$ cat src/rtl/dispatch_if.sv
// ---------------------------------------------------------------------------
// dispatch_if
// Bundles the decoded-pair handshake and the reservation-station free counts
// that the dispatch controller looks at each cycle.
//
// Signals:
//   in_val    [1:0]       per-slot valid of the decoded pair (slot 0 older)
//   in_class  [1:0][1:0]  per-slot class: 0=ALU 1=MEM 2=BR 3=NONE
//   in_rdy                pair consumed this cycle
//   grant     [1:0]       slot i written into its class station this cycle
//   alu_free  [1:0]       free ALU station entries (0..3)
//   mem_free  [1:0]       free MEM station entries (0..3)
//   br_free   [1:0]       free BR station entries (0..3)
//
// Modports:
//   master  upstream side (drives the pair and free counts)
//   slave   dispatch controller side
// ---------------------------------------------------------------------------
interface dispatch_if;
    logic [1:0]      in_val;
    logic [1:0][1:0] in_class;
    logic            in_rdy;
    logic [1:0]      grant;
    logic [1:0]      alu_free;
    logic [1:0]      mem_free;
    logic [1:0]      br_free;

    modport master (
        output in_val, in_class, alu_free, mem_free, br_free,
        input  in_rdy, grant
    );

    modport slave (
        input  in_val, in_class, alu_free, mem_free, br_free,
        output in_rdy, grant
    );
endinterface

$ cat src/rtl/dispatch_ctrl.sv
// ---------------------------------------------------------------------------
// dispatch_ctrl
// Two-wide in-order dispatch controller. Each cycle it decides which slots
// of the decoded pair can be written into their class reservation station.
// Slot 1 may only go once slot 0 has gone (or needs no entry); if slot 0
// goes alone the controller remembers that in the HALF state so the pair is
// not dispatched twice while upstream holds it stable.
//
// Parameters:
//   PIPE_WIDTH  dispatch slots per cycle (only 2 is supported)
//   CNT_BITS    width of the saturating stall counter
//
// Ports:
//   clk        single clock, rising edge
//   rst        synchronous active-high reset
//   flush      synchronous pipeline flush
//   bus        dispatch_if.slave (pair handshake, grants, free counts)
//   stall_cnt  cycles in which a valid pair was not fully consumed
// ---------------------------------------------------------------------------
module dispatch_ctrl #(
    parameter int PIPE_WIDTH = 2,
    parameter int CNT_BITS   = 16
) (
    input  logic                clk,
    input  logic                rst,
    input  logic                flush,
    dispatch_if.slave           bus,
    output logic [CNT_BITS-1:0] stall_cnt
);

    // PAIR: nothing of the current pair dispatched yet.
    // HALF: slot 0 already went, only slot 1 is outstanding.
    localparam logic [0:0] ST_PAIR = 1'b0;
    localparam logic [0:0] ST_HALF = 1'b1;

    localparam logic [1:0] CLS_ALU  = 2'd0;
    localparam logic [1:0] CLS_MEM  = 2'd1;
    localparam logic [1:0] CLS_BR   = 2'd2;
    localparam logic [1:0] CLS_NONE = 2'd3;

    logic [0:0]            r_state;
    logic [0:0]            w_nextState;
    logic [CNT_BITS-1:0]   r_stallCnt;

    logic [1:0]            w_cls0;
    logic [1:0]            w_cls1;
    logic [1:0]            w_free0;
    logic [1:0]            w_free1;
    logic [1:0]            w_need1;
    logic                  w_req0;
    logic                  w_req1;
    logic                  w_done0;
    logic                  w_done1;
    logic                  w_g0;
    logic                  w_g1;
    logic                  w_ok0;
    logic                  w_ok1;
    logic                  w_inRdy;
    logic [PIPE_WIDTH-1:0] w_grant;

    // Free count of the station a given class targets; NONE targets nothing.
    function automatic logic [1:0] freeFor(
        input logic [1:0] cls,
        input logic [1:0] aluFree,
        input logic [1:0] memFree,
        input logic [1:0] brFree
    );
        logic [1:0] res;
        res = 2'd0;
        case (cls)
            CLS_ALU: res = aluFree;
            CLS_MEM: res = memFree;
            CLS_BR:  res = brFree;
            default: res = 2'd0;
        endcase
        return res;
    endfunction

    // Per-slot decode: a slot needs an entry when valid and not NONE; it is
    // done (consumes nothing) when invalid or a valid NONE.
    always_comb begin
        w_cls0  = bus.in_class[0];
        w_cls1  = bus.in_class[1];
        w_free0 = freeFor(w_cls0, bus.alu_free, bus.mem_free, bus.br_free);
        w_free1 = freeFor(w_cls1, bus.alu_free, bus.mem_free, bus.br_free);
        w_req0  = bus.in_val[0] && (w_cls0 != CLS_NONE);
        w_req1  = bus.in_val[1] && (w_cls1 != CLS_NONE);
        w_done0 = !bus.in_val[0] || (w_cls0 == CLS_NONE);
        w_done1 = !bus.in_val[1] || (w_cls1 == CLS_NONE);
    end

    // Grant / ready decision. Slot 1 only becomes eligible once slot 0 is
    // granted or done, which keeps dispatch in order. When both slots target
    // the same station in one cycle slot 1 needs a second free entry; with
    // only two slots a free count of 3 still yields at most two grants.
    // Flush and reset override everything and force the controller to PAIR.
    always_comb begin
        w_g0        = 1'b0;
        w_g1        = 1'b0;
        w_ok0       = 1'b0;
        w_ok1       = 1'b0;
        w_need1     = 2'd1;
        w_inRdy     = 1'b0;
        w_nextState = r_state;

        case (r_state)
            ST_PAIR: begin
                w_g0    = w_req0 && (w_free0 != 2'd0);
                w_ok0   = w_g0 || w_done0;
                w_need1 = (w_g0 && (w_cls1 == w_cls0)) ? 2'd2 : 2'd1;
                w_g1    = w_ok0 && w_req1 && (w_free1 >= w_need1);
                w_ok1   = w_ok0 && (w_g1 || w_done1);
                if (w_ok0 && w_ok1) begin
                    w_inRdy     = 1'b1;
                    w_nextState = ST_PAIR;
                end else if (w_ok0) begin
                    w_inRdy     = 1'b0;
                    w_nextState = ST_HALF;
                end else begin
                    w_inRdy     = 1'b0;
                    w_nextState = ST_PAIR;
                end
            end
            default: begin
                w_g1    = w_req1 && (w_free1 != 2'd0);
                w_ok1   = w_g1 || w_done1;
                w_inRdy = w_ok1;
                w_nextState = w_ok1 ? ST_PAIR : ST_HALF;
            end
        endcase

        if (flush) begin
            w_g0        = 1'b0;
            w_g1        = 1'b0;
            w_inRdy     = 1'b1;
            w_nextState = ST_PAIR;
        end

        if (rst) begin
            w_g0        = 1'b0;
            w_g1        = 1'b0;
            w_inRdy     = 1'b0;
            w_nextState = ST_PAIR;
        end
    end

    assign w_grant    = {w_g1, w_g0};
    assign bus.grant  = w_grant;
    assign bus.in_rdy = w_inRdy;
    assign stall_cnt  = r_stallCnt;

    // State register. Reset drops any HALF progress so the held pair is
    // re-evaluated from slot 0 afterwards.
    always_ff @(posedge clk) begin
        if (rst) begin
            r_state <= ST_PAIR;
        end else begin
            r_state <= w_nextState;
        end
    end

    // Stall counter: counts cycles with a valid pair that was not fully
    // consumed, ignoring flush cycles, and sticks at all-ones.
    always_ff @(posedge clk) begin
        if (rst) begin
            r_stallCnt <= '0;
        end else if ((|bus.in_val) && !w_inRdy && !flush) begin
            if (r_stallCnt != {CNT_BITS{1'b1}}) begin
                r_stallCnt <= r_stallCnt + {{(CNT_BITS-1){1'b0}}, 1'b1};
            end
        end
    end

endmodule

$ cat src/flat_wrapper.sv
// flat-port wrapper written by rule: the top's interface ports become plain ports
module dispatch_ctrl_flat 
#(
    parameter int PIPE_WIDTH = 2,
    parameter int CNT_BITS   = 16
)
  (clk, rst, flush, stall_cnt, bus_in_val, bus_in_class, bus_alu_free, bus_mem_free, bus_br_free, bus_in_rdy, bus_grant);
  dispatch_if bus_i ();
  input  logic clk;
  input  logic rst;
  input  logic flush;
  output logic [CNT_BITS-1:0] stall_cnt;
  input wire logic [$bits(bus_i.in_val)-1:0] bus_in_val;
  input wire logic [$bits(bus_i.in_class)-1:0] bus_in_class;
  input wire logic [$bits(bus_i.alu_free)-1:0] bus_alu_free;
  input wire logic [$bits(bus_i.mem_free)-1:0] bus_mem_free;
  input wire logic [$bits(bus_i.br_free)-1:0] bus_br_free;
  output wire logic [$bits(bus_i.in_rdy)-1:0] bus_in_rdy;
  output wire logic [$bits(bus_i.grant)-1:0] bus_grant;
  assign bus_i.in_val = bus_in_val;
  assign bus_i.in_class = bus_in_class;
  assign bus_i.alu_free = bus_alu_free;
  assign bus_i.mem_free = bus_mem_free;
  assign bus_i.br_free = bus_br_free;
  assign bus_in_rdy = bus_i.in_rdy;
  assign bus_grant = bus_i.grant;
  dispatch_ctrl #(.PIPE_WIDTH(PIPE_WIDTH), .CNT_BITS(CNT_BITS)) u_core (.clk(clk), .rst(rst), .flush(flush), .bus(bus_i), .stall_cnt(stall_cnt));
endmodule
$ cat config.mk
export PLATFORM = ihp-sg13g2
export DESIGN_NAME = dispatch_ctrl_flat
export DESIGN_NICKNAME = d
export VERILOG_FILES = /design/src/rtl/dispatch_if.sv /design/src/rtl/dispatch_ctrl.sv /design/src/flat_wrapper.sv
export SDC_FILE = /design/constraint.sdc
export NUM_CORES = 1
export LEC_CHECK = 0
export BUFFER_PORTS_ARGS = -buffer_cell sg13g2_buf_4
export CAP_MARGIN = 15
export CELL_PAD_IN_SITES_DETAIL_PLACEMENT = 0
export CELL_PAD_IN_SITES_GLOBAL_PLACEMENT = 1
export CORE_AREA = 18 18 91 94
export CTS_CLUSTER_DIAMETER = 40
export DETAILED_ROUTE_END_ITERATION = 7
export DIE_AREA = 0 0 109 112
export GPL_TIMING_DRIVEN = 0
export PLACE_DENSITY = 0.87
export SLEW_MARGIN = 20
export SYNTH_ARGS = -nofsm -noshare
export SYNTH_HDL_FRONTEND = slang
export SYNTH_SLANG_ARGS = --single-unit
$ cat constraint.sdc
create_clock -name clk -period 3.6 [get_ports clk]
set_input_delay 0.72 -clock clk [delete_from_list [all_inputs] [get_ports clk]]
set_output_delay 0.72 -clock clk [all_outputs]
set_load 0.02 [all_outputs]
==> flow_metrics.py, run 1 <==
metrics = {
    "timing": {
        "final_count_of_hold_timing_violations": 0,
        "timing_max_transition_violations_final": 0,
        "tns_ns": 0,
        "timing.slew.headroom": 0.873,
        "max_slew.worst_pin.slew_ns": 0.319,
        "fanout_violations": 0,
        "layout_min_cycle_time_ns": 3.00,
        "layout_worst_path_cycle_share": 0.834,
        "setup_viol": 0,
        "clock_skew_ns": 0.00464,
        "rsz0062_at_grt": "false",
        "max_clock_freq_mhz": 333,
    },
    "routing": {
        "wl_metal3_um": 1980,
        "detail_route_antenna_nets": 0,
        "detailroute.wirelength.metal4_um": 151,
        "drt_first_iter_violations": 99,
        "first_drt_pass_iteration_count": 4,
        "post_drt_via_cell_ratio": 5.98,
        "routed_wire_length_per_instance_um": 22.1,
        "wirelength_um": 4780,
        "highest_layer": "Metal4",
        "drc": 0,
        "num_vias": 1292,
        "route.layer.metal2.wl_um": 2650,
    },
    "cells_and_area": {
        "synthToLayoutAreaGrowth_pct": 32.0,
        "final_area_um2": 3030,
        "final_common_cell": "sg13g2_buf_4",
        "fraction_of_the_core_area_covered_by_cells_at_the_end_of_the_flow": 0.583,
        "layout_common_cells": "39 x sg13g2_buf_4, 17 x sg13g2_o21ai_1, 17 x sg13g2_dfrbpq_1, 17 x sg13g2_tiehi, 13 x sg13g2_or3_1",
        "drive_gt1_frac": 0.264,
        "diodes": 0,
        "fill_cells": 304,
        "nNetsFinal": 230,
    },
    "place": {
        "detailed_place_hpwl_um": 3850,
        "detailed_place.area_um2": 2940,
        "weighted_congestion_reported_at_the_end_of_routability_driven_placement": 0.495,
        "port-buffer-count": 33,
    },
    "cts": {
        "clk-insertion-delay-late_ns": 0.19,
        "htree_levels": 2,
        "cts-root-buf": "sg13g2_buf_4",
        "path_clk_slew_ns": 0.04,
        "tritoncts": "built",
        "cts_inserted_buffers": 5,
        "holdBufCountCts": 0,
        "clock_sinks": 17,
        "postCtsSetupBuffers": 0,
        "cts_repair_resize_count": 0,
        "clockBufferDepth": 2,
    },
    "die": {
        "die_width_um": 109,
        "initial_core_util": 0.442,
        "design.die.area_um2": 12200,
        "die_y_um": 112,
        "floorplan.tapcells": 0,
        "placeableCoreArea_um2": 5210,
        "rows": 19,
        "pin_count": 34,
    },
    "power": {
        "p_total_w": 0.000409,
        "cellPowerDensity_nw_per_um2": 135,
        "irDropWorstVdd_uv": 1290,
        "p_leak_nw": 152,
    },
    "synth": {
        "postSynthCellCount": 152,
        "syn_area_per_cell_um2": 15.1,
        "dominant_register_cell_in_the_synthesized_netlist": "sg13g2_dfrbpq_1",
        "mapped_area_um2": 2300,
        "synth.ff_latch_count": 17,
        "yosys.cell_types.count": 29,
        "yosysSeqAreaShare": 0.362,
        "yosysWarnings": 1,
    },
    "run_status": {
        "outcome": "finished clean",
    },
    "grt": {
        "grt_start_max_net_pins": 9,
        "grt_overflow_total": 0,
        "first_pass_grt_wire_length_um": 7830,
        "grt_pass1_vias": 1261,
        "antenna_found_initial": 0,
        "overall_global_routing_usage": 0.0571,
    },
    "worst_hold_path": {
        "hold_class": "reg -> reg",
    },
    "critical_path": {
        "cp_cell_sequence": "buf_4, buf_1, a21oi_1, and4_1, a221oi_1, buf_4, buf_1, buf_8, buf_1, nor2_1, nor2_1, buf_4",
        "timing.critical_path.fanout_max": 8,
        "worstPathRequired_ns": 2.88,
        "worst-setup-path-type": "in -> out",
        "worstPathArrival_ns": 2.28,
        "critical-path-max-stage-delay_ns": 0.19,
        "critical_path.endpoint_type": "output pin",
        "crit_path_top_delay_cell": "sg13g2_buf_1",
        "critPathLaunchType": "primary input",
        "r2r_setup_slack_ns": 2.13,
    },
    "flow_run": {
        "max_cap_viol_count": 0,
    },
}
==> where the power goes <==
part	switching, W	internal, W
Sequential	0.000000977	0.000257
Combinational	0.0000278	0.0000239
Clock	0.0000460	0.0000535
Total	0.0000748	0.000334
==> registers in the layout (all words and copies together) (netlist names) <==
| name | flops |
|---|---|
| u_core.stall_cnt | 16 |
| u_core.r_state | 1 |
==> worst paths after layout <==
check | startpoint | to | cells past startpoint
worst max-delay path | bus_in_class[3] | bus_in_rdy | 12
worst min-delay path | u_core.stall_cnt[15] | u_core.stall_cnt[15] | 2
worst max register to register | u_core.r_state | u_core.stall_cnt[7] | 9
worst min register to register | u_core.stall_cnt[15] | u_core.stall_cnt[15] | 2
==> cell type report <==
| cell class | instances | area, um^2 | share of cell area |
|---|---|---|---|
| buffer | 7 | 90.7 | 0.0299 |
| clock buffer | 5 | 72.6 | 0.0239 |
| clock inverter | 3 | 16.3 | 0.00538 |
| inverter | 4 | 21.8 | 0.00718 |
| multi-input combinational | 123 | 1350 | 0.444 |
| sequential | 17 | 833 | 0.275 |
| tie | 17 | 123 | 0.0407 |
| timing repair buffer | 40 | 530 | 0.175 |
==> cell usage after synthesis, types with 2 or more instances <==
cell type | count | area [um^2]
sg13g2_and2_1 | 3 | 27.2
sg13g2_o21ai_1 | 17 | 154
sg13g2_nand3b_1 | 2 | 25.4
sg13g2_nor3_1 | 4 | 36.3
sg13g2_nand2_1 | 6 | 43.5
sg13g2_buf_1 | 4 | 29.0
sg13g2_nor4_2 | 3 | 65.3
sg13g2_a21oi_1 | 8 | 72.6
sg13g2_nand3_1 | 9 | 81.6
sg13g2_inv_1 | 4 | 21.8
sg13g2_and4_1 | 7 | 102
sg13g2_buf_8 | 2 | 47.2
sg13g2_nand4_1 | 5 | 54.4
sg13g2_a221oi_1 | 2 | 29.0
sg13g2_dfrbpq_1 | 17 | 833
sg13g2_nand2b_1 | 5 | 45.4
sg13g2_a21oi_2 | 10 | 145
sg13g2_nor2b_1 | 9 | 81.6
sg13g2_mux2_1 | 4 | 72.6
sg13g2_nor2_1 | 10 | 72.6
sg13g2_or3_1 | 13 | 165
==> routing by layer <==
metal   track usage  up-vias
Metal1            -      686
Metal2        0.157      575
Metal3       0.0826       31
Metal4     0.000404        0
Metal5            0        -
==> worst max-delay path: cells and delay by family <==
kind | cells | cell delay [ns]
AO/OA/AOI/OAI | 2 | 0.34
buffers and inverters | 7 | 0.95
AND/OR/NAND/NOR | 3 | 0.28
==> cell families after synthesis <==
group,after synthesis,synth area share
AO/OA/AOI/OAI,38,0.180
buffers and inverters,11,0.0489
flip-flops,17,0.362
multiplexers,4,0.0316
other,1,0.00316
AND/OR/NAND/NOR,81,0.374
==> metrics by stage <==
step	setup slack, ns	hold WS, ns	cells
after global placement	1.07	0.319	201
after CTS	0.597	0.358	216
after detailed placement	0.607	0.345	208
final	0.598	0.355	216
after floorplan	1.29	0.315	168
after global routing	0.441	0.395	216
No activity file was read; power rests on OpenSTA's default activity.
==> inputs of run 2 (changes only) <==
- CORE_AREA: 18 18 91 94 -> 18 18 97 100
- DIE_AREA: 0 0 109 112 -> 0 0 115 118
- PLACE_DENSITY: 0.87 -> 0.79
- clock period: 3.6 -> 2.5 ns (I/O delays scaled with it)
==> flow_metrics.py, run 2 (synthesis gave the netlist of run 1 again) <==
metrics = {
    "routing": {
        "detail_route_antenna_nets": 0,
        "wirelength_um": 4950,
        "routed_wire_length_per_instance_um": 22.9,
        "drt_first_iter_violations": 92,
        "post_drt_via_cell_ratio": 5.94,
        "drc": 0,
        "num_vias": 1284,
        "first_drt_pass_iteration_count": 4,
    },
    "timing": {
        "final_count_of_hold_timing_violations": 0,
        "timing.slew.headroom": 0.885,
        "setup_viol": 0,
        "rsz0062_at_grt": "false",
        "max_clock_freq_mhz": 423,
        "layout_min_cycle_time_ns": 2.36,
        "setup_ws_ns": 0.136,
        "max_slew.worst_pin.slew_ns": 0.289,
        "clock_skew_ns": 0.00700,
        "timing_max_transition_violations_final": 0,
        "fanout_violations": 0,
        "layout_worst_path_cycle_share": 0.945,
    },
    "cts": {
        "path_clk_slew_ns": 0.04,
        "cts_inserted_buffers": 5,
        "clockBufferDepth": 2,
        "clock_sinks": 17,
        "htree_levels": 2,
        "tritoncts": "built",
        "clk-insertion-delay-late_ns": 0.19,
        "holdBufCountCts": 0,
        "cts-root-buf": "sg13g2_buf_4",
        "postCtsSetupBuffers": 0,
    },
    "critical_path": {
        "buffers_and_inverters_on_the_worst_path": 7,
        "worst-setup-path-type": "in -> out",
        "rr_startpoint": "u_core.r_state",
        "crit_path_top_delay_cell": "sg13g2_a221oi_1",
        "worstPathRequired_ns": 2.00,
        "critPathLaunchType": "primary input",
        "critical_path.endpoint_type": "output pin",
        "rr_endpoint": "u_core.stall_cnt[7]",
        "timing.critical_path.fanout_max": 8,
        "cpLargestDelayFamily": "buffers and inverters",
        "worstPathArrival_ns": 1.86,
        "r2r_setup_slack_ns": 1.10,
        "critical-path-max-stage-delay_ns": 0.17,
        "worstRegToRegCells": 9,
        "cp_cell_sequence": "buf_4, buf_2, or3_1, a21o_1, nand2_1, a221oi_1, buf_4, buf_2, buf_8, buf_2, nor2_1, nor2_1, buf_4",
    },
    "grt": {
        "grt_start_max_net_pins": 9,
        "grt_pass1_vias": 1304,
        "grt_overflow_total": 0,
        "first_pass_grt_wire_length_um": 8320,
        "antenna_found_initial": 0,
        "overall_global_routing_usage": 0.0548,
    },
    "run_status": {
        "outcome": "finished clean",
    },
    "die": {
        "die_width_um": 115,
        "die_y_um": 118,
        "placeableCoreArea_um2": 6250,
        "floorplan.tapcells": 0,
        "rows": 21,
        "initial_core_util": 0.368,
        "pin_count": 34,
        "design.die.area_um2": 13600,
    },
    "worst_hold_path": {
        "hold_class": "reg -> reg",
        "min-delay-start": "u_core.stall_cnt[15]",
        "timing.hold.worst_endpoint": "u_core.stall_cnt[15]",
        "holdPathStages": 2,
    },
    "place": {
        "placed_cells_incl_taps": 208,
        "weighted_congestion_reported_at_the_end_of_routability_driven_placement": 0.541,
        "detailed_place_hpwl_um": 4020,
        "place_ws_ns": -0.0961,
        "port-buffer-count": 33,
    },
    "flow_run": {
        "max_cap_viol_count": 0,
    },
    "cells_and_area": {
        "multiInputGateArea_um2": 1350,
        "area.sequential_um2": 833,
        "layout_common_cells": "39 x sg13g2_buf_4, 17 x sg13g2_o21ai_1, 17 x sg13g2_dfrbpq_1, 17 x sg13g2_tiehi, 13 x sg13g2_or3_1",
        "fill_cells": 410,
        "final_common_cell": "sg13g2_buf_4",
        "nNetsFinal": 230,
        "diodes": 0,
        "synthToLayoutAreaGrowth_pct": 32.4,
        "largest_reg_flops": 16,
        "drive_gt1_frac": 0.282,
        "final_cells": 216,
    },
    "power": {
        "p_total_w": 0.000593,
        "power.share.switching": 0.187,
        "irDropWorstVdd_uv": 3090,
        "switchingPower_w": 0.000111,
        "share_comb_of_total_power": 0.129,
        "power.share.clock": 0.245,
        "cellPowerDensity_nw_per_um2": 195,
        "internal_w": 0.000482,
        "flop_pwr_share": 0.626,
        "p_leak_nw": 211,
    },
}
==> run 2: power groups by stage <==
stage          registers, W  clock network, W   logic, W
2_1_floorplan      0.000376                 0  0.0000402
3_3_place_gp       0.000375                 0  0.0000695
3_5_place_dp       0.000375                 0  0.0000752
4_1_cts            0.000371          0.000152  0.0000760
5_1_grt            0.000371          0.000164  0.0000846
6_report           0.000371          0.000145  0.0000765
==> run 2: final cells by class <==
| type | count | share of cell area |
|---|---|---|
| plain buffers | 7 | 0.0298 |
| clock buffers | 5 | 0.0238 |
| clock inverters | 3 | 0.00536 |
| inverters | 4 | 0.00715 |
| multi-input cells | 123 | 0.444 |
| flip-flops and latches | 17 | 0.274 |
| tie cells | 17 | 0.0405 |
| repair buffers | 40 | 0.176 |
==> run 2: timing repair <==
item | in CTS | in global routing
gates resized for setup | 2 | 2
gates cloned | 0 | 0
setup endpoints to repair | 1 | 1
==> run 2: worst reg2reg max path, delay by kind of cell (launching register included) <==
family	cells	stage delay, ns
flops	1	0.18
simple gates	3	0.45
buf+inv	4	0.47
compound gates	2	0.16
==> run 2: stage by stage <==
step / setup TNS, ns / hold slack (ns) / instance area [um^2] / utilization
2_1_floorplan: 0 / 0.315 / 2410 / -
3_3_place_gp: 0 / 0.326 / 2890 / 0.463
3_5_place_dp: -0.0961 / 0.328 / 2940 / 0.471
4_1_cts: 0 / 0.340 / 3040 / 0.486
5_1_grt: 0 / 0.373 / 3040 / 0.487
6_report: 0 / 0.335 / 3040 / 0.487
==> run 2: worst max path at each step <==
stage	startpoint	endpoint	slack, ns	cells after the start
6_report	bus_in_class[3]	bus_in_rdy	0.14	13
5_1_grt	bus_in_class[3]	bus_in_rdy	0.002	13
4_1_cts	bus_in_class[3]	bus_in_rdy	0.06	13
3_5_place_dp	bus_in_class[3]	bus_in_rdy	-0.1	13
3_3_place_gp	bus_in_class[0]	bus_in_rdy	0.41	10
2_1_floorplan	bus_in_class[0]	bus_in_rdy	0.63	8
==> run 2: layer usage <==
layer / global-route usage / wire (um)
Metal2: 0.142 / 2770
Metal3: 0.0827 / 2110
Metal4: 0 / 69
Metal5: 0 / 0
==> inputs of run 3 (changes only) <==
- CORE_AREA: 18 18 97 100 -> 20 20 99 102
- DIE_AREA: 0 0 115 118 -> 0 0 119 122
- PLACE_DENSITY: 0.79 -> 0.73
==> flow_metrics.py, run 3 (synthesis gave the netlist of run 1 again) <==
metrics = {
    "die": {
        "pin_count": 34,
        "initial_core_util": 0.386,
        "placeableCoreArea_um2": 5950,
        "die_y_um": 122,
        "die_width_um": 119,
        "rows": 20,
        "floorplan.tapcells": 0,
        "design.die.area_um2": 14500,
    },
    "routing": {
        "routed_wire_length_per_instance_um": 23.2,
        "wirelength_um": 5040,
        "post_drt_via_cell_ratio": 5.74,
        "detail_route_antenna_nets": 0,
        "drc": 0,
        "wl_metal3_um": 2250,
        "num_vias": 1246,
        "drt_first_iter_violations": 60,
        "route.layer.metal2.wl_um": 2710,
        "detailroute.wirelength.metal4_um": 85,
        "first_drt_pass_iteration_count": 4,
    },
    "timing": {
        "layout_worst_path_cycle_share": 0.925,
        "layout_min_cycle_time_ns": 2.31,
        "max_slew.worst_pin.slew_ns": 0.306,
        "clock_skew_ns": 0.00499,
        "final_count_of_hold_timing_violations": 0,
        "worst_hold_slack_ns": 0.346,
        "max_clock_freq_mhz": 432,
        "timing_max_transition_violations_final": 0,
        "timing.slew.headroom": 0.878,
        "fanout_violations": 0,
        "rsz0062_at_grt": "false",
        "tns_ns": 0,
        "setup_viol": 0,
    },
    "place": {
        "port-buffer-count": 33,
        "detailed_place_hpwl_um": 4030,
        "weighted_congestion_reported_at_the_end_of_routability_driven_placement": 0.539,
        "detailed_place.area_um2": 2940,
    },
    "critical_path": {
        "rr_endpoint": "u_core.stall_cnt[5]",
        "critical-path-max-stage-delay_ns": 0.18,
        "worstRegToRegCells": 9,
        "buffers_and_inverters_on_the_worst_path": 7,
        "cp_cell_sequence": "buf_4, buf_2, or3_1, a21o_1, nand2_1, a221oi_1, buf_4, buf_4, buf_8, buf_4, nor2_1, nor2_1, buf_4",
        "critPathLaunchType": "primary input",
        "worstPathArrival_ns": 1.81,
        "worst-setup-path-type": "in -> out",
        "rr_startpoint": "u_core.r_state",
        "worstPathRequired_ns": 2.00,
        "r2r_setup_slack_ns": 1.12,
        "critical_path.endpoint_type": "output pin",
        "crit_path_top_delay_cell": "sg13g2_a221oi_1",
        "cpLargestDelayFamily": "buffers and inverters",
        "library_cell_appearing_most_often_on_the_critical_path": "sg13g2_buf_4",
        "timing.critical_path.fanout_max": 8,
    },
    "power": {
        "irDropWorstVdd_uv": 1170,
        "cellPowerDensity_nw_per_um2": 195,
        "p_leak_nw": 195,
    },
    "flow_run": {
        "max_cap_viol_count": 0,
    },
    "cells_and_area": {
        "nNetsFinal": 231,
        "largest_reg_flops": 16,
        "layout_common_cells": "41 x sg13g2_buf_4, 17 x sg13g2_o21ai_1, 17 x sg13g2_dfrbpq_1, 17 x sg13g2_tiehi, 13 x sg13g2_or3_1",
        "diodes": 0,
        "final_area_um2": 3060,
        "synthToLayoutAreaGrowth_pct": 33.0,
        "drive_gt1_frac": 0.276,
        "fraction_of_the_core_area_covered_by_cells_at_the_end_of_the_flow": 0.514,
        "final_common_cell": "sg13g2_buf_4",
    },
    "grt": {
        "grt_overflow_total": 0,
        "overall_global_routing_usage": 0.0509,
        "first_pass_grt_wire_length_um": 8140,
        "antenna_found_initial": 0,
        "grt_start_max_net_pins": 9,
        "grt_pass1_vias": 1280,
    },
    "cts": {
        "tritoncts": "built",
        "clockBufferDepth": 2,
        "htree_levels": 2,
        "cts_inserted_buffers": 5,
        "clk-insertion-delay-late_ns": 0.19,
        "clock_sinks": 17,
        "cts-root-buf": "sg13g2_buf_4",
        "path_clk_slew_ns": 0.04,
    },
    "run_status": {
        "outcome": "finished clean",
    },
    "worst_hold_path": {
        "timing.hold.worst_endpoint": "u_core.r_state",
        "hold_class": "reg -> reg",
        "min-delay-start": "u_core.r_state",
        "holdPathStages": 3,
    },
}
## run 3: cell types whose count changed in the layout (fill, tap and decap cells not counted), sizes merged
cell	before	now
buf	52	53
## run 3: stage by stage
stage / total power, W / worst slack (ns) / std cells
4_1_cts: 0.000598 / 0.0426 / 216
2_1_floorplan: 0.000416 / 0.634 / 168
5_1_grt: 0.000619 / 0.0299 / 217
3_3_place_gp: 0.000445 / 0.436 / 201
6_report: 0.000595 / 0.186 / 217
3_5_place_dp: 0.000450 / -0.0998 / 208
## run 3: worst max path at each step
stage | from | endpoint | slack [ns] | cells after the start
3_3_place_gp | bus_in_class[0] | bus_in_rdy | 0.44 | 10
2_1_floorplan | bus_in_class[0] | bus_in_rdy | 0.63 | 8
5_1_grt | bus_in_class[3] | bus_in_rdy | 0.03 | 13
6_report | bus_in_class[3] | bus_in_rdy | 0.19 | 13
4_1_cts | bus_in_class[3] | bus_in_rdy | 0.04 | 13
3_5_place_dp | bus_in_class[3] | bus_in_rdy | -0.1 | 13
## run 3: report_power, final
group	total, W	switching (W)	internal [W]
Sequential	0.000371	0.00000140	0.000369
Combinational	0.0000781	0.0000411	0.0000370
Clock	0.000146	0.0000690	0.0000771
Total	0.000595	0.000111	0.000483
## run 3: repair_timing
action | CTS | global route
setup buffers | 0 | 1
pin swaps | 0 | 1
setup endpoints to repair | 1 | 1
gates cloned | 0 | 0
hold buffers | 0 | 0
resized for setup | 2 | 3
## run 3: worst register-to-register path: cells and delay by family (launching register included)
family / cells / stage delay (ns)
simple gates: 3 / 0.48
buf+inv: 4 / 0.43
flops: 1 / 0.18
compound gates: 2 / 0.16
## run 3: area by class of cell
| cell class | instances | area, um^2 |
|---|---|---|
| multi-input combinational | 123 | 1350 |
| fill | 361 | 2890 |
| sequential | 17 | 833 |
| buffer | 7 | 90.7 |
| clock buffer | 5 | 72.6 |
| timing repair buffer | 41 | 553 |
| tie | 17 | 123 |
| clock inverter | 3 | 16.3 |
| inverter | 4 | 21.8 |
## run 3: per-layer routing
layer | global-route usage | vias to the layer above | part of all wire
Metal3 | 0.0779 | 21 | 0.45
Metal4 | 0 | 0 | 0.017
Metal2 | 0.134 | 544 | 0.54
Metal1 | - | 681 | -
Metal5 | 0 | - | 0
